The PDK used here is IHP SG13G2 with a modified .lib file: the timing, capacitance and power values were changed, while the .lef, .gds and wire RC files are unchanged. All results below are for the modified .lib, and differ from what the original PDK gives.

### config.mk
export PLATFORM = ihp-sg13g2
export DESIGN_NAME = timer_event_counter
export DESIGN_NICKNAME = d
export VERILOG_FILES = /design/src/rtl/timer_event_counter.sv
export SDC_FILE = /design/constraint.sdc
export NUM_CORES = 1
export LEC_CHECK = 0
export ABC_AREA = 1
export BUFFER_PORTS_ARGS = -buffer_cell sg13g2_buf_2
export CORE_MARGIN = 20
export CORE_UTILIZATION = 35
export DETAILED_ROUTE_END_ITERATION = 8
export LIB_FILES = /design/modified/sg13g2_stdcell_typ_1p20V_25C.lib
export MAX_ROUTING_LAYER = Metal4
export PLACE_DENSITY_LB_ADDON = 0.12
export SETUP_SLACK_MARGIN = 0.1
export SLEW_MARGIN = 20
export SYNTH_ARGS = -nofsm -noshare
export SYNTH_HDL_FRONTEND = slang
export SYNTH_SLANG_ARGS = --single-unit
### constraint.sdc
create_clock -name clk -period 1.7 [get_ports clk]
set_input_delay 0.255 -clock clk [delete_from_list [all_inputs] [get_ports clk]]
set_output_delay 0.255 -clock clk [all_outputs]
set_load 0.005 [all_outputs]
### src/rtl/timer_event_counter.sv
// Timer/event counter: counts unit_pulse ticks while running, wraps in
// free-run, auto-reload or one-shot fashion, and raises a sticky interrupt.
module timer_event_counter #(
  parameter int TIMER_WIDTH = 16
) (
  input  logic                   clk,
  input  logic                   reset,
  input  logic                   unit_pulse,
  input  logic                   start,
  input  logic                   stop,
  input  logic [1:0]             mode,
  input  logic                   reload_update,
  input  logic [TIMER_WIDTH-1:0] reload_value,
  input  logic                   irq_clear,
  output logic [TIMER_WIDTH-1:0] count,
  output logic                   overflow,
  output logic                   irq_flag,
  output logic                   running
);

  typedef enum logic [1:0] {
    IDLE    = 2'd0,
    RUN     = 2'd1,
    EXPIRED = 2'd2
  } state_t;

  localparam logic [TIMER_WIDTH-1:0] ALL_ONES = '1;

  state_t                 state_q, state_d;
  logic [TIMER_WIDTH-1:0] count_q, count_d;
  logic [TIMER_WIDTH-1:0] reload_q, reload_d;
  logic                   overflow_q, overflow_d;
  logic                   irq_q, irq_d;
  logic                   running_q, running_d;

  logic tickTaken;
  logic wrapEvent;

  // A tick only counts in RUN, and a stop or reload in the same cycle swallows it.
  always_comb begin
    tickTaken = (state_q == RUN) && unit_pulse && !stop && !reload_update;
    wrapEvent = tickTaken && (count_q == ALL_ONES);
  end

  // Next-state, count, reload and flag computation; mode is looked at live.
  always_comb begin
    state_d    = state_q;
    count_d    = count_q;
    reload_d   = reload_q;
    overflow_d = 1'b0;
    irq_d      = irq_q;

    if (reload_update) begin
      reload_d = reload_value;
      count_d  = reload_value;
    end else if (tickTaken) begin
      if (wrapEvent) begin
        overflow_d = 1'b1;
        if (mode == 2'd0) begin
          count_d = '0;
        end else begin
          count_d = reload_q;
        end
      end else begin
        count_d = count_q + 1'b1;
      end
    end

    if (stop) begin
      state_d = IDLE;
    end else if (start && (state_q != RUN)) begin
      state_d = RUN;
    end else if (wrapEvent && (mode == 2'd2)) begin
      state_d = EXPIRED;
    end

    if (wrapEvent) begin
      irq_d = 1'b1;
    end else if (irq_clear) begin
      irq_d = 1'b0;
    end

    running_d = (state_d == RUN);
  end

  // State and output registers with synchronous reset overriding everything.
  always_ff @(posedge clk) begin
    if (reset) begin
      state_q    <= IDLE;
      count_q    <= '0;
      reload_q   <= '0;
      overflow_q <= 1'b0;
      irq_q      <= 1'b0;
      running_q  <= 1'b0;
    end else begin
      state_q    <= state_d;
      count_q    <= count_d;
      reload_q   <= reload_d;
      overflow_q <= overflow_d;
      irq_q      <= irq_d;
      running_q  <= running_d;
    end
  end

  assign count    = count_q;
  assign overflow = overflow_q;
  assign irq_flag = irq_q;
  assign running  = running_q;

endmodule
### ihp-sg13g2_excerpts/config.mk
# Some lines of ihp-sg13g2/config.mk
# A value set with ?= is a default, which the design's own settings replace.
export DONT_USE_CELLS += \
sg13g2_lgcp_1 \
sg13g2_sighold \
sg13g2_slgcp_1 \
sg13g2_dfrbp_2
export CORE_MARGIN ?= 17.5
export PLACE_DENSITY ?= 0.65
export MIN_ROUTING_LAYER    ?= Metal2
export MAX_ROUTING_LAYER    ?= Metal5
### ihp-sg13g2_excerpts/tech.lef
# Some lines of ihp-sg13g2/lef/sg13g2_tech.lef
LAYER Metal1
  TYPE ROUTING ;
  DIRECTION HORIZONTAL ;
  PITCH 0.42 ;
  WIDTH 0.16 ;
END Metal1
LAYER Metal2
  TYPE ROUTING ;
  DIRECTION VERTICAL ;
  PITCH 0.48 ;
  WIDTH 0.20 ;
END Metal2
LAYER Metal3
  TYPE ROUTING ;
  DIRECTION HORIZONTAL ;
  PITCH 0.42 ;
  WIDTH 0.20 ;
END Metal3
LAYER Metal4
  TYPE ROUTING ;
  DIRECTION VERTICAL ;
  PITCH 0.48 ;
  WIDTH 0.20 ;
END Metal4
LAYER Metal5
  TYPE ROUTING ;
  DIRECTION HORIZONTAL ;
  PITCH 0.42 ;
  WIDTH 0.20 ;
END Metal5
# Some lines of ihp-sg13g2/lef/sg13g2_stdcell.lef
SITE CoreSite
  CLASS CORE ;
  SIZE 0.48 BY 3.78 ;
END CoreSite
### ihp-sg13g2_excerpts/setRC.tcl
# Some lines of ihp-sg13g2/setRC.tcl
# Resistance in kohm and capacitance in pF, per um of wire. Final timing uses extracted values instead.
set_layer_rc -layer Metal2 -resistance 2.53519E-03 -capacitance 1.69121E-04
set_layer_rc -layer Metal3 -resistance 1.54329E-03 -capacitance 1.82832E-04
set_layer_rc -layer Metal4 -resistance 6.31424E-04 -capacitance 1.66454E-04
set_layer_rc -layer Metal5 -resistance 6.84051E-04 -capacitance 8.57431E-05
set_wire_rc -signal -resistance 2.07259E-03 -capacitance 1.73072E-04
set_wire_rc -clock -resistance 2.48603E-03 -capacitance 1.44812E-04
### ihp-sg13g2_excerpts/modified/cells.lib
/* modified .lib: these are not the original PDK's values */
/* Excerpt of the modified library that the flow read. Cells: for some kinds of gate, the type with
   the most total area after synthesis of the first run. Some cells of the worst setup path after
   synthesis of the first run are included. Some of that path's arcs have their delay table, with
   only the index points near the path's slews and loads. The other tables are samples, cut to their
   first index points. Everything else is left out. */
/* /design/modified/sg13g2_stdcell_typ_1p20V_25C.lib (modified) */
library (sg13g2_stdcell_typ_1p20V_25C) {
  delay_model : table_lookup;
  capacitive_load_unit (1,pf);
  leakage_power_unit : "1pW";
  time_unit : "1ns";
  voltage_unit : "1V";
  nom_voltage : 1.2;
  power_lut_template (POWER_7x7ds1) {
    variable_1 : input_transition_time;
    variable_2 : total_output_net_capacitance;
  }
  lu_table_template (TIMING_DELAY_7x7ds1) {
    variable_1 : input_net_transition;
    variable_2 : total_output_net_capacitance;
  }
  power_lut_template (passive_POWER_7x1ds1) {
    variable_1 : input_transition_time;
  }
  cell (sg13g2_a21oi_1) {
    area : 9.072;
    cell_leakage_power : 178.584;
    pin (Y) {
      direction : "output";
      function : "!((A1*A2)+B1)";
      max_capacitance : 0.3;
      timing () {
        related_pin : "A1";
        timing_sense : negative_unate;
        timing_type : combinational;
        cell_rise (TIMING_DELAY_7x7ds1) {
          index_1 ("0.0186, 0.0966");
          index_2 ("0.001, 0.0234");
          values ( \
            "0.0375282, 0.142962", \
            "0.0581182, 0.16893" \
          );
        }
      }
      internal_power () {
        related_pin : "B1";
        rise_power (POWER_7x7ds1) {
          index_1 ("0.0186, 0.0966, 0.174");
          index_2 ("0.001, 0.0234");
          values ( \
            "0.00169768, 0.0020364", \
            "0.00165268, 0.00184801", \
            "0.00176926, 0.00179006" \
          );
        }
      }
    }
    pin (A1) {
      direction : "input";
      capacitance : 0.00298378;
      rise_capacitance : 0.00295606;
      fall_capacitance : 0.0030115;
    }
    pin (A2) {
      direction : "input";
      capacitance : 0.003019;
      rise_capacitance : 0.00306486;
      fall_capacitance : 0.00297313;
    }
    pin (B1) {
      direction : "input";
      capacitance : 0.00284951;
      rise_capacitance : 0.00291931;
      fall_capacitance : 0.00277971;
    }
  }
  cell (sg13g2_buf_1) {
    area : 7.2576;
    cell_leakage_power : 195.261;
    pin (X) {
      direction : "output";
      function : "A";
      max_capacitance : 0.3;
    }
    pin (A) {
      direction : "input";
      capacitance : 0.00298767;
      rise_capacitance : 0.0030264;
      fall_capacitance : 0.00294895;
    }
  }
  cell (sg13g2_buf_2) {
    area : 9.072;
    pin (X) {
      direction : "output";
      function : "A";
      max_capacitance : 0.6;
      timing () {
        related_pin : "A";
        timing_sense : positive_unate;
        timing_type : combinational;
        cell_rise (TIMING_DELAY_7x7ds1) {
          index_1 ("0.174, 0.3294, 0.6408");
          index_2 ("0.001, 0.0468");
          values ( \
            "0.0706398, 0.114257", \
            "0.0916752, 0.13783", \
            "0.120562, 0.172649" \
          );
        }
      }
    }
    pin (A) {
      direction : "input";
      capacitance : 0.00345742;
      rise_capacitance : 0.00351516;
      fall_capacitance : 0.00339969;
    }
  }
  cell (sg13g2_dfrbpq_1) {
    area : 48.9888;
    cell_leakage_power : 913.824;
    pin (Q) {
      direction : "output";
      function : "IQ";
      max_capacitance : 0.3;
      timing () {
        related_pin : "CLK";
        timing_sense : non_unate;
        timing_type : rising_edge;
        cell_rise (TIMING_DELAY_7x7ds1) {
          index_1 ("0.0186, 0.0966");
          index_2 ("0.001, 0.0234, 0.039");
          values ( \
            "0.146933, 0.208263, 0.24898", \
            "0.18225, 0.24412, 0.284946" \
          );
        }
      }
    }
    pin (CLK) {
      direction : "input";
      capacitance : 0.00337901;
      rise_capacitance : 0.00362261;
      fall_capacitance : 0.00309481;
      internal_power () {
        rise_power (passive_POWER_7x1ds1) {
          index_1 ("0.0186, 0.0966");
          values ( \
            "0.012041, 0.0116199" \
          );
        }
      }
    }
    pin (D) {
      direction : "input";
      capacitance : 0.00173194;
      rise_capacitance : 0.00171963;
      fall_capacitance : 0.00174426;
    }
    pin (RESET_B) {
      direction : "input";
      capacitance : 0.00620573;
      rise_capacitance : 0.00621784;
      fall_capacitance : 0.00619562;
    }
    ff (IQ,IQN) {
      clear : "RESET_B'";
      clocked_on : "CLK";
      next_state : "D";
    }
  }
  cell (sg13g2_inv_1) {
    area : 5.4432;
    cell_leakage_power : 139.237;
    pin (Y) {
      direction : "output";
      function : "!(A)";
      max_capacitance : 0.3;
      timing () {
        related_pin : "A";
        timing_sense : negative_unate;
        timing_type : combinational;
        cell_rise (TIMING_DELAY_7x7ds1) {
          index_1 ("0.0186, 0.0966");
          index_2 ("0.001, 0.0234");
          values ( \
            "0.0160405, 0.0662196", \
            "0.0310701, 0.0993556" \
          );
        }
      }
    }
    pin (A) {
      direction : "input";
      capacitance : 0.00375636;
      rise_capacitance : 0.00382415;
      fall_capacitance : 0.00368858;
    }
  }
  cell (sg13g2_nand2_1) {
    area : 7.2576;
    cell_leakage_power : 206.364;
    pin (Y) {
      direction : "output";
      function : "!(A*B)";
      max_capacitance : 0.3;
      internal_power () {
        related_pin : "B";
        rise_power (POWER_7x7ds1) {
          index_1 ("0.0186, 0.0966, 0.174");
          index_2 ("0.001, 0.0234");
          values ( \
            "0.00170715, 0.00183627", \
            "0.00157364, 0.00171714", \
            "0.00167546, 0.00166317" \
          );
        }
      }
    }
    pin (A) {
      direction : "input";
      capacitance : 0.00386715;
      rise_capacitance : 0.00392304;
      fall_capacitance : 0.00381125;
    }
    pin (B) {
      direction : "input";
      capacitance : 0.00399068;
      rise_capacitance : 0.00414868;
      fall_capacitance : 0.00383267;
    }
  }
  cell (sg13g2_nand3_1) {
    area : 9.072;
    pin (Y) {
      direction : "output";
      function : "!(A*B*C)";
      max_capacitance : 0.3;
      timing () {
        related_pin : "A";
        timing_sense : negative_unate;
        timing_type : combinational;
        cell_fall (TIMING_DELAY_7x7ds1) {
          index_1 ("0.0186, 0.0966, 0.174");
          index_2 ("0.001, 0.0234");
          values ( \
            "0.0382188, 0.156811", \
            "0.0603959, 0.18886", \
            "0.0745009, 0.219526" \
          );
        }
      }
    }
    pin (A) {
      direction : "input";
      capacitance : 0.00385889;
      rise_capacitance : 0.00390709;
      fall_capacitance : 0.00381069;
    }
    pin (B) {
      direction : "input";
      capacitance : 0.00403272;
      rise_capacitance : 0.00417398;
      fall_capacitance : 0.00389145;
    }
    pin (C) {
      direction : "input";
      capacitance : 0.00399209;
      rise_capacitance : 0.00415434;
      fall_capacitance : 0.00382984;
    }
  }
  cell (sg13g2_nor2_1) {
    area : 7.2576;
    cell_leakage_power : 135.995;
    pin (Y) {
      direction : "output";
      function : "!(A+B)";
      max_capacitance : 0.3;
      timing () {
        related_pin : "B";
        timing_sense : negative_unate;
        timing_type : combinational;
        cell_fall (TIMING_DELAY_7x7ds1) {
          index_1 ("0.0186, 0.0966");
          index_2 ("0.001, 0.0234");
          values ( \
            "0.0173316, 0.0582551", \
            "0.0341252, 0.094627" \
          );
        }
      }
    }
    pin (A) {
      direction : "input";
      capacitance : 0.00352719;
      rise_capacitance : 0.00349413;
      fall_capacitance : 0.00356025;
    }
    pin (B) {
      direction : "input";
      capacitance : 0.00338611;
      rise_capacitance : 0.00347161;
      fall_capacitance : 0.00330059;
    }
  }
  cell (sg13g2_o21ai_1) {
    area : 9.072;
    cell_leakage_power : 235.55;
    pin (Y) {
      direction : "output";
      function : "!((A1+A2)*B1)";
      max_capacitance : 0.3;
      timing () {
        related_pin : "A1";
        timing_sense : negative_unate;
        timing_type : combinational;
        cell_rise (TIMING_DELAY_7x7ds1) {
          index_1 ("0.0186, 0.0966");
          index_2 ("0.001, 0.0234, 0.039");
          values ( \
            "0.0641678, 0.214682, 0.317745", \
            "0.0915344, 0.245791, 0.349125" \
          );
        }
      }
    }
    pin (A1) {
      direction : "input";
      capacitance : 0.00448416;
      rise_capacitance : 0.00460736;
      fall_capacitance : 0.00436096;
    }
    pin (A2) {
      direction : "input";
      capacitance : 0.004443;
      rise_capacitance : 0.00469163;
      fall_capacitance : 0.00419437;
    }
    pin (B1) {
      direction : "input";
      capacitance : 0.00426881;
      rise_capacitance : 0.00438849;
      fall_capacitance : 0.00414912;
    }
  }
  cell (sg13g2_or4_1) {
    area : 14.5152;
    cell_leakage_power : 167.547;
    pin (X) {
      direction : "output";
      function : "(A+B+C+D)";
      max_capacitance : 0.3;
      timing () {
        related_pin : "D";
        timing_sense : positive_unate;
        timing_type : combinational;
        cell_fall (TIMING_DELAY_7x7ds1) {
          index_1 ("0.0186, 0.0966");
          index_2 ("0.001, 0.0234, 0.039");
          values ( \
            "0.0816159, 0.131915, 0.156214", \
            "0.0966141, 0.147118, 0.171197" \
          );
        }
      }
    }
    pin (A) {
      direction : "input";
      capacitance : 0.00323481;
      rise_capacitance : 0.00325127;
      fall_capacitance : 0.00321835;
    }
    pin (B) {
      direction : "input";
      capacitance : 0.00312144;
      rise_capacitance : 0.00316531;
      fall_capacitance : 0.00307757;
    }
    pin (C) {
      direction : "input";
      capacitance : 0.00308049;
      rise_capacitance : 0.00314421;
      fall_capacitance : 0.00301677;
    }
    pin (D) {
      direction : "input";
      capacitance : 0.00297786;
      rise_capacitance : 0.00310821;
      fall_capacitance : 0.00284751;
    }
  }
  cell (sg13g2_tiehi) {
    area : 7.2576;
    cell_leakage_power : 99.293;
    pin (L_HI) {
      direction : "output";
      function : "1";
    }
  }
  cell (sg13g2_xnor2_1) {
    area : 14.5152;
    cell_leakage_power : 364.214;
    pin (Y) {
      direction : "output";
      function : "!(A^B)";
      max_capacitance : 0.3;
      timing () {
        related_pin : "A";
        timing_sense : non_unate;
        timing_type : combinational;
        cell_rise (TIMING_DELAY_7x7ds1) {
          index_1 ("0.0186, 0.0966, 0.174");
          index_2 ("0.001, 0.0234");
          values ( \
            "0.0478686, 0.164045", \
            "0.0721053, 0.192353", \
            "0.0871615, 0.216803" \
          );
        }
      }
    }
    pin (A) {
      direction : "input";
      capacitance : 0.00528448;
      rise_capacitance : 0.00531568;
      fall_capacitance : 0.00525328;
    }
    pin (B) {
      direction : "input";
      capacitance : 0.00478301;
      rise_capacitance : 0.00480303;
      fall_capacitance : 0.00476299;
    }
  }
}
# results with the modified .lib
---- Use of the excerpt's cells after synthesis of the first run ----
cells by type
  library cell                  count  total area (µm²)
  dfrbpq_1                      37     1812.6
  nand2_1                       49     355.6
  a21oi_1                       39     353.8
  nor2_1                        39     283.0
  o21ai_1                       18     163.3
  nand3_1                       16     145.2
  xnor2_1                       10     145.2
  inv_1                         21     114.3
  buf_1                         12     87.1
  or4_1                         4      58.1
  buf_2                         1      9.1
  tiehi                         1      7.3
  types not in the excerpt (6)  30     283.0
  all cells                     277    3817.5

---- Worst setup path after synthesis of the first run, arc by arc ----
No wires, ideal clock.
start of the path
  path kind ............................... register to register
  launch clock arrival .................... 0.0000 ns
arcs
  library cell  arc     transitions  input transition (ns)  fanout  load (pF)  arc delay (ns)  arrival at the output (ns)
  dfrbpq_1      CLK->Q  rise->rise   0.0000                 5       0.0256     0.2055          0.2055
  nand2_2       A->Y    rise->fall   0.1052                 3       0.0109     0.0668          0.2723
  or4_1         D->X    fall->fall   0.0511                 4       0.0148     0.1189          0.3912
  or4_1         D->X    fall->fall   0.0462                 4       0.0148     0.1180          0.5092
  or4_1         D->X    fall->fall   0.0462                 4       0.0148     0.1180          0.6272
  or4_1         D->X    fall->fall   0.0462                 4       0.0191     0.1277          0.7548
  nor3_2        C->Y    fall->rise   0.0542                 9       0.0348     0.1673          0.9221
  buf_2         A->X    rise->rise   0.1977                 10      0.0396     0.1109          1.0330
  nand3_1       A->Y    rise->fall   0.0558                 1       0.0030     0.0599          1.0929
  a21oi_1       A1->Y   fall->rise   0.0520                 1       0.0035     0.0582          1.1511
  nor2_1        B->Y    rise->fall   0.0494                 1       0.0033     0.0290          1.1801
  nor2_1        B->Y    fall->rise   0.0190                 1       0.0017     0.0314          1.2115
at the end point
  arrival ................................. 1.2115 ns
  data required time ...................... 1.5886 ns
  slack ................................... 0.3771 ns

# results with the modified .lib
==> flow_metrics.env, run 1 <==
export IMPL_run_status="finished clean"
export IMPL_synth_cells=277
export IMPL_tightest_pin_transition_ps=137
export IMPL_die_h_um=144
export IMPL_crit_path_frequent_cell="sg13g2_or4_1"
export IMPL_worstPathRequired_ps=1720
export IMPL_cts_num_sinks=37
export IMPL_metal3_length_um=3490
export IMPL_num_io_pins=44
export IMPL_wl_metal2_um=4470
export IMPL_regToRegEndpoint="count[14]"
export IMPL_most_frequent_cells_in_the_layout="sg13g2_nand2_1 (49), sg13g2_buf_2 (47), sg13g2_nor2_1 (39), sg13g2_a21oi_1 (39)"
export IMPL_timing_max_cap_violations=0
export IMPL_initial_core_util=0.373
export IMPL_max_slew_violations=0
export IMPL_max_clock_freq_ghz=0.702
export IMPL_violation_count_after_the_first_detailed_routing_iteration=77
export IMPL_layout_nets=401
export IMPL_grt_use_total=0.0769
export IMPL_route_final_wire_length_um=7990
export IMPL_finalPower_uw=2100
export IMPL_std_cell_rows=26
export IMPL_drt_drc_violations_left=0
export IMPL_synth_cell_type_count=18
export IMPL_layout_area_overhead_vs_synth_pct=22.9
export IMPL_cp_buffers_inverters=1
export IMPL_n_antenna_cell=0
export IMPL_core_area_sq_mm=0.0102
export IMPL_worst_supply_voltage_drop_on_vdd_mv=7.42
export IMPL_yosysSeqAreaShare=0.475
export IMPL_post_cts_repair_setup_buffers=0
export IMPL_post_route_period_util=0.838
export IMPL_timing_hold_worst_endpoint="state_q[1]"
export IMPL_largest_net_degree_at_the_start_of_global_routing=9
export IMPL_report_final_setup_viol=0
export IMPL_die_width_um=144
export IMPL_max_clock_path_buffers=2
export IMPL_tapCellCount=0
export IMPL_gr_total_overflow=0
export IMPL_hp_class="in2reg"
export IMPL_routabilityCongestion=0.627
export IMPL_antenna_violations_before_repair=0
export IMPL_r2r_cells=11
export IMPL_post_drt_via_cell_ratio=5.20
export IMPL_finalCoreUtilization=0.458
export IMPL_post_dp_hpwl_um=6400
export IMPL_port_buffers=43
export IMPL_number_of_hold_violations_in_the_final_report=0
export IMPL_critPathSlowestCell="sg13g2_dfrbpq_1"
export IMPL_clk_transition_reported_paths_ps=30
export IMPL_pwr_density_cell_mw_per_mm2=447
export IMPL_ys_ff_latch=37
export IMPL_critPathMaxFanout=8
export IMPL_vias=1962
export IMPL_rr_startpoint="count[0]"
export IMPL_cts_tree="built"
export IMPL_hold_depth=2
export IMPL_synthesis_yosys_warnings=1
export IMPL_cp_slowest_stage_delay_ps=240
export IMPL_drt_pass1_iterations=4
export IMPL_syn_area_per_cell_sq_um=13.8
export IMPL_design_die_area_sq_mm=0.0209
export IMPL_fin_tns_setup_ps=0
export IMPL_first_global_vias=2093
export IMPL_fanout_violations=0
export IMPL_rsz0062_at_grt="false"
export IMPL_routed_wl_metal4_um=28
export IMPL_setup_worst_path_start_class="flip-flop"
export IMPL_timing_critical_path_arrival_ps=1450
export IMPL_layout_commonest_cell="sg13g2_nand2_1"
export IMPL_min_delay_start="reset"
export IMPL_period_minus_slack_ps=1430
export IMPL_n_fill_cell=684
export IMPL_drive_above_1_share=0.154
export IMPL_crit_path_cell_trace="nand2_2 -> or4_1 -> or4_1 -> or4_1 -> or4_1 -> nor3_2 -> buf_1 -> nand3_1 -> a21oi_1 -> nor2_1 -> nor2_1"
export IMPL_worst_setup_path_type="reg2reg"
export IMPL_numCtsBuffers=9
export IMPL_reg2reg_slack_ps=270
export IMPL_routed_wire_length_per_instance_um=21.2
export IMPL_netlist_area_sq_mm=0.00382
export IMPL_cts_resized=0
export IMPL_grt_pass1_wl_um=13000
export IMPL_path_delay_family="simple AND/OR/NAND/NOR gates"
export IMPL_max_slew_margin=0.945
export IMPL_power_static_leakage_uw=0.609
export IMPL_antenna_left=0
export IMPL_clock_root_buffer="sg13g2_buf_4"
export IMPL_finalClockSkew_ps=6.33
export IMPL_crit_path_end_kind="flip-flop"
export IMPL_post_cts_hold_buffer_count=0
export IMPL_cts_max_level=3
export IMPL_later_pin_clock_latency_in_the_skew_report_ps=140
report_power, final:
part	switching (uW)	internal, uW	total [uW]
registers	29.2	1350	1380
clock network	242	280	522
logic	113	85.1	198
total	384	1710	2100
sequential cells by signal, indices dropped and copies added (netlist names):
register	cells
state_q	2
reload_q	16
count	16
overflow	1
irq_flag	1
running	1
cells in the mapped netlist, drive strengths merged:
cell type | instances | area [sq um]
buf | 13 | 96.2
nand3 | 16 | 145
nor2 | 39 | 283
nand2 | 50 | 367
nand4 | 1 | 10.9
o21ai | 18 | 163
nor3 | 2 | 25.4
a21oi | 39 | 354
inv | 21 | 114
dfrbpq | 37 | 1810
tiehi | 1 | 7.26
nand2b | 6 | 54.4
xnor2 | 10 | 145
or4 | 4 | 58.1
nor2b | 20 | 181
worst register-to-register path, stage delays in order, from the launching register on:
cell and delay, ps:
sg13g2_dfrbpq_1 240, sg13g2_nand2_2 80, sg13g2_or4_1 130, sg13g2_or4_1 130, sg13g2_or4_1 130, sg13g2_or4_1 140
sg13g2_nor3_2 110, sg13g2_buf_1 140, sg13g2_nand3_1 80, sg13g2_a21oi_1 70, sg13g2_nor2_1 30, sg13g2_nor2_1 40
area by class of cell:
| class | instances | area (sq um) | area share |
|---|---|---|---|
| sequential | 37 | 1810 | 0.386 |
| inverter | 21 | 114 | 0.0244 |
| timing repair buffer | 65 | 552 | 0.118 |
| clock buffer | 12 | 158 | 0.0336 |
| multi-input combinational | 205 | 1790 | 0.381 |
| tie | 37 | 269 | 0.0572 |
metrics by stage:
stage | worst slack [ps] | cells | cell area (sq um) | hold slack (ps)
finish | 275 | 377 | 4690 | 259
global route | 153 | 377 | 4690 | 253
CTS | 252 | 377 | 4690 | 254
detailed placement | 266 | 365 | 4530 | 264
global placement | 314 | 365 | 4530 | 261
floorplan | 377 | 313 | 4080 | 252
metal layers:
layer,GRT usage,share of wire,up-vias
Metal5,-,0,-
Metal4,0,0.0035,0
Metal3,0.0844,0.44,9
Metal2,0.144,0.56,868
Metal1,-,-,1085
cell families (layout without fill, tap and decap cells):
family,Yosys count,after routing,share of synthesized area
other cells,1,37,0.00190
flops,37,37,0.475
xor+xnor,10,10,0.0380
compound gates,57,57,0.135
buf+inv,34,98,0.0551
simple gates,138,138,0.295
worst max-delay path by stage:
stage / endpoint / from / cells past startpoint / slack [ps]
final: count[14] / count[0] / 11 / 270
after detailed placement: count[2] / count[0] / 11 / 270
after floorplan: count[10] / count[0] / 11 / 380
after global routing: count[2] / count[0] / 11 / 150
after CTS: count[2] / count[0] / 11 / 250
after global placement: count[8] / count[0] / 11 / 310
Note: power is estimated with default switching activity, not from simulation.
==> run 2: changes to the inputs <==
Clock period 1.7 ns to 1.2 ns, I/O delays scaled along.
# results with the modified .lib
==> run 2 against run 1 <==
First-iteration DRC count increased by 5.2%. Clock skew increased by 1.9 ps. Sequential share of layout area decreased by 2.0 points. Clock power increased by 52%. Cell area increased by 5.9%. Power increased by 45%. Sequential cell count unchanged. Worst setup slack got worse by 240 ps. Fmax increased by 22%. Sequential power increased by 41%.
==> flow_metrics.env, run 2 (synthesized netlist as in run 1, its figures left out) <==
export IMPL_run_status="finished clean"
export IMPL_post_route_period_util=0.970
export IMPL_cts_tree="built"
export IMPL_critPathMaxFanout=6
export IMPL_later_pin_clock_latency_in_the_skew_report_ps=140
export IMPL_routed_wire_length_per_instance_um=20.0
export IMPL_core_area_sq_mm=0.0102
export IMPL_setup_worst_path_start_class="flip-flop"
export IMPL_die_h_um=144
export IMPL_report_final_setup_viol=0
export IMPL_layout_commonest_cell="sg13g2_buf_2"
export IMPL_design_die_area_sq_mm=0.0209
export IMPL_stdcell_count=404
export IMPL_clk_transition_reported_paths_ps=30
export IMPL_routabilityCongestion=0.623
export IMPL_worstPathRequired_ps=1230
export IMPL_antenna_violations_before_repair=0
export IMPL_max_slew_margin=0.932
export IMPL_grt_use_total=0.0775
export IMPL_tightest_pin_transition_ps=169
export IMPL_std_cell_rows=26
export IMPL_period_minus_slack_ps=1160
export IMPL_max_clock_path_buffers=2
export IMPL_cts_num_sinks=37
export IMPL_grt_pass1_wl_um=13100
export IMPL_route_final_wire_length_um=8080
export IMPL_post_cts_hold_buffer_count=0
export IMPL_numCtsBuffers=9
export IMPL_worst_setup_path_type="reg2reg"
export IMPL_num_io_pins=44
export IMPL_max_clock_freq_ghz=0.859
export IMPL_fanout_violations=0
export IMPL_vias=2025
export IMPL_port_buffers=43
export IMPL_worst_hold_slack_ps=170
export IMPL_largest_net_degree_at_the_start_of_global_routing=9
export IMPL_power_static_leakage_uw=0.588
export IMPL_tapCellCount=0
export IMPL_violation_count_after_the_first_detailed_routing_iteration=81
export IMPL_pwr_density_cell_mw_per_mm2=612
export IMPL_clock_root_buffer="sg13g2_buf_4"
export IMPL_drt_drc_violations_left=0
export IMPL_drt_pass1_iterations=4
export IMPL_drive_above_1_share=0.191
export IMPL_hp_class="in2reg"
export IMPL_antenna_left=0
export IMPL_layout_area_overhead_vs_synth_pct=30.2
export IMPL_post_dp_hpwl_um=6360
export IMPL_worst_supply_voltage_drop_on_vdd_mv=9.37
export IMPL_cts_max_level=3
export IMPL_timing_max_cap_violations=0
export IMPL_dpl_cell_count=380
export IMPL_most_frequent_cells_in_the_layout="sg13g2_buf_2 (51), sg13g2_nand2_1 (49), sg13g2_buf_1 (41)"
export IMPL_die_width_um=144
export IMPL_post_drt_via_cell_ratio=5.01
export IMPL_initial_core_util=0.373
export IMPL_n_antenna_cell=0
export IMPL_first_global_vias=2230
export IMPL_layout_nets=424
export IMPL_finalClockSkew_ps=8.27
export IMPL_fin_tns_setup_ps=0
export IMPL_number_of_hold_violations_in_the_final_report=0
export IMPL_crit_path_end_kind="flip-flop"
export IMPL_gr_total_overflow=0
export IMPL_rsz0062_at_grt="true"
export IMPL_max_slew_violations=0
export IMPL_timing_critical_path_arrival_ps=1190
[run 2: stage by stage]
| stage | setup slack [ps] | utilization | power, uW | instance area [sq um] |
|---|---|---|---|---|
| 3_3_place_gp | 33.9 | 0.457 | 2260 | 4680 |
| 5_1_grt | -49.3 | 0.485 | 3150 | 4970 |
| 6_report | 35.5 | 0.485 | 3040 | 4970 |
| 2_1_floorplan | -108 | - | 2120 | 4090 |
| 3_5_place_dp | 12.1 | 0.457 | 2250 | 4680 |
| 4_1_cts | 35.0 | 0.482 | 3060 | 4930 |
[run 2: layer usage]
| layer | track usage | wire (um) | vias up |
|---|---|---|---|
| Metal1 | - | - | 1137 |
| Metal2 | 0.140 | 4530 | 877 |
| Metal3 | 0.0887 | 3440 | 11 |
| Metal4 | 0 | 114 | 0 |
| Metal5 | - | 0 | - |
[run 2: report_power, final]
part           switching [uW]  internal [uW]
sequential               32.0           1910
clock                     350            442
combinational             173            132
[run 2: final cells by class]
class,count,area [sq um]
Sequential cell,37,1820
Timing Repair Buffer,88,757
Inverter,21,116
Clock buffer,16,187
Multi-Input combinational cell,205,1820
Fill cell,668,5270
Tie cell,37,269
[run 2: worst max-delay path, stage by stage, from the launching register on]
cell and delay, ps:
sg13g2_dfrbpq_2 180, sg13g2_nand2_2 50, sg13g2_or4_1 110, sg13g2_or4_1 100, sg13g2_or4_1 100, sg13g2_or4_1 110
sg13g2_nor3_2 80, sg13g2_buf_4 80, sg13g2_buf_1 40, sg13g2_nand3_1 70, sg13g2_a21oi_1 70, sg13g2_nor2_1 30
sg13g2_nor2_1 40
[run 2: final timing paths]
path | endpoint | slack (ps) | cells past startpoint | startpoint
worst min register to register | reload_q[9] | 270 | 2 | reload_q[9]
worst max register to register | count[0] | 40 | 12 | count[1]
worst max-delay path | count[0] | 40 | 12 | count[1]
worst min-delay path | reload_q[0] | 170 | 2 | reset
[run 2: what timing repair did]
| item | CTS | global route |
|---|---|---|
| endpoints found under the setup margin | 18 | 21 |
| resized for setup | 3 | 6 |
| pin swaps | 2 | 3 |
| endpoints found under the hold margin | 0 | 0 |
| setup buffers | 6 | 2 |
==> run 3: changes to the inputs <==
Settings changed: ABC_AREA 1 to 0.
# results with the modified .lib
==> run 3 against run 2 <==
Synthesized area decreased by 1.9%. Routed wire length up 4.6%. Clock power is 6.3% lower. Global-route usage grew 0.36 points. Clock skew decreased by 0.58 ps. Fmax is 12% higher. Sequential share of layout area is 1.2 points higher. Die area shrank 1.3%. Worst setup slack gained 130 ps. Largest cell class is now sequential cells.
==> flow_metrics.env, run 3 <==
export IMPL_first_global_vias=2152
export IMPL_cts_num_sinks=37
export IMPL_number_of_hold_violations_in_the_final_report=0
export IMPL_violation_count_after_the_first_detailed_routing_iteration=82
export IMPL_std_cell_rows=26
export IMPL_syn_area_per_cell_sq_um=15.4
export IMPL_routed_wire_length_per_instance_um=22.8
export IMPL_num_io_pins=44
export IMPL_layout_commonest_cell="sg13g2_buf_2"
export IMPL_fin_tns_setup_ps=0
export IMPL_worst_setup_path_endpoint="count[5]"
export IMPL_power_static_leakage_uw=0.599
export IMPL_tightest_pin_transition_ps=198
export IMPL_reg2reg_slack_ps=160
export IMPL_cts_max_level=3
export IMPL_worst_supply_voltage_drop_on_vdd_mv=5.34
export IMPL_max_slew_violations=0
export IMPL_route_final_wire_length_um=8450
export IMPL_ys_ff_latch=37
export IMPL_antenna_violations_before_repair=0
export IMPL_n_fill_cell=642
export IMPL_yosysSeqAreaShare=0.484
export IMPL_later_pin_clock_latency_in_the_skew_report_ps=140
export IMPL_synthesis_yosys_warnings=1
export IMPL_layout_area_overhead_vs_synth_pct=28.3
export IMPL_synth_cell_type_count=29
export IMPL_synth_cells_most_frequent="sg13g2_nand2_1 (40), sg13g2_dfrbpq_1 (37), sg13g2_a21oi_1 (33), sg13g2_o21ai_1 (16), sg13g2_nor2_1 (12)"
export IMPL_finalCoreUtilization=0.474
export IMPL_drt_drc_violations_left=0
export IMPL_synth_area_leader_cell="sg13g2_dfrbpq_1"
export IMPL_clock_root_buffer="sg13g2_buf_4"
export IMPL_post_route_period_util=0.865
export IMPL_timing_critical_path_arrival_ps=1050
export IMPL_die_width_um=143
export IMPL_die_h_um=143
export IMPL_pwr_density_cell_mw_per_mm2=608
export IMPL_max_slew_margin=0.921
export IMPL_regToRegEndpoint="count[5]"
export IMPL_critPathMaxFanout=4
export IMPL_port_buffers=43
export IMPL_timing_max_cap_violations=0
export IMPL_core_area_sq_mm=0.0101
export IMPL_vias=2023
export IMPL_tapCellCount=0
export IMPL_gr_total_overflow=0
export IMPL_hp_class="in2reg"
export IMPL_min_delay_start="start"
export IMPL_worst_hold_slack_ps=160
export IMPL_initial_core_util=0.369
export IMPL_rr_startpoint="count[3]"
export IMPL_antenna_left=0
export IMPL_largest_net_degree_at_the_start_of_global_routing=9
export IMPL_drive_above_1_share=0.192
export IMPL_netlist_area_sq_mm=0.00375
export IMPL_synth_area_top_cells="sg13g2_dfrbpq_1 (48%), sg13g2_a21oi_1 (8.0%), sg13g2_nand2_1 (7.7%), sg13g2_o21ai_1 (3.9%), sg13g2_a221oi_1 (2.7%)"
export IMPL_synth_top_cell_area_share=0.484
export IMPL_synth_most_common_cell="sg13g2_nand2_1"
export IMPL_synth_cells=244
export IMPL_critical_path_startpoint="count[3]"
export IMPL_most_frequent_cells_in_the_layout="sg13g2_buf_2 (50), sg13g2_buf_1 (43), sg13g2_nand2_1 (40)"
export IMPL_drt_pass1_iterations=4
export IMPL_n_antenna_cell=0
export IMPL_rsz0062_at_grt="true"
export IMPL_post_dp_hpwl_um=6840
export IMPL_worstPathRequired_ps=1210
export IMPL_routabilityCongestion=0.604
export IMPL_layout_nets=394
export IMPL_fanout_violations=0
export IMPL_worst_setup_path_type="reg2reg"
export IMPL_grt_use_total=0.0811
export IMPL_r2r_cells=8
export IMPL_numCtsBuffers=9
export IMPL_yosys_most_used_dff="sg13g2_dfrbpq_1"
export IMPL_finalClockSkew_ps=7.69
export IMPL_setup_worst_path_start_class="flip-flop"
export IMPL_post_drt_via_cell_ratio=5.47
export IMPL_run_status="finished clean"
export IMPL_max_clock_path_buffers=2
export IMPL_cts_tree="built"
export IMPL_max_clock_freq_ghz=0.964
export IMPL_design_die_area_sq_mm=0.0206
export IMPL_grt_pass1_wl_um=13100
export IMPL_clk_transition_reported_paths_ps=30
export IMPL_crit_path_end_kind="flip-flop"
export IMPL_period_minus_slack_ps=1040
export IMPL_report_final_setup_viol=0
==> run 3: logic make-up (layout without fill, tap and decap cells) <==
| kind of cell | after synthesis | after routing | share of synthesized area |
|---|---|---|---|
| XOR/XNOR | 12 | 12 | 0.0465 |
| flip-flops | 37 | 37 | 0.484 |
| other | 1 | 37 | 0.00194 |
| AO/OA/AOI/OAI | 63 | 63 | 0.167 |
| AND/OR/NAND/NOR | 109 | 109 | 0.259 |
| buffers and inverters | 22 | 112 | 0.0421 |
==> run 3: power by group <==
group | internal, uW | switching (uW)
combinational | 104 | 152
sequential | 1900 | 26.4
clock | 397 | 346
==> run 3: per-stage QoR <==
stage	setup slack (ps)	cell area (sq um)	instances	total power, uW
2_1_floorplan	105	4010	280	2070
5_1_grt	77.4	4810	370	3020
6_report	162	4810	370	2920
3_3_place_gp	149	4590	351	2190
3_5_place_dp	99.7	4590	351	2190
4_1_cts	106	4750	363	2940
==> run 3: worst min path at each step <==
stage                  end  slack [ps]  depth (start not counted)
6_report        state_q[1]         160                          2
5_1_grt         state_q[1]         150                          2
4_1_cts         state_q[1]         150                          2
3_5_place_dp   reload_q[9]         270                          2
3_3_place_gp      count[9]         270                          2
2_1_floorplan   state_q[1]         250                          1
==> run 3: critical path, stage by stage (launching register included) <==
cell             delay [ps]
sg13g2_dfrbpq_2         180
sg13g2_and4_2           210
sg13g2_nand3_1          110
sg13g2_nor4_2           130
sg13g2_buf_2             80
sg13g2_buf_2             50
sg13g2_buf_1             50
sg13g2_nand3_1           70
sg13g2_o21ai_1           40
==> run 3: metal layers <==
layer   wire length [um]  track usage  up-vias  part of all wire
Metal1                 -            -     1105                 -
Metal2              4350        0.133      901              0.51
Metal4                91            0        0             0.011
Metal5                 0            -        -                 0
Metal3              4010        0.104       17              0.47
==> run 3: what timing repair did <==
action | in CTS | in global routing
hold buffers | 0 | 0
pin swaps | 1 | 4
resized for setup | 0 | 3
endpoints found under the hold margin | 0 | 0
setup endpoints to repair | 1 | 12
setup buffers | 0 | 7
==> run 3: layout make-up <==
class                      count  area (sq um)  area share
timing repair buffer          90           738       0.154
inverter                      10          56.2      0.0117
multi-input combinational    184          1770       0.368
sequential                    37          1820       0.378
tie                           37           269      0.0558
clock buffer                  12           158      0.0328
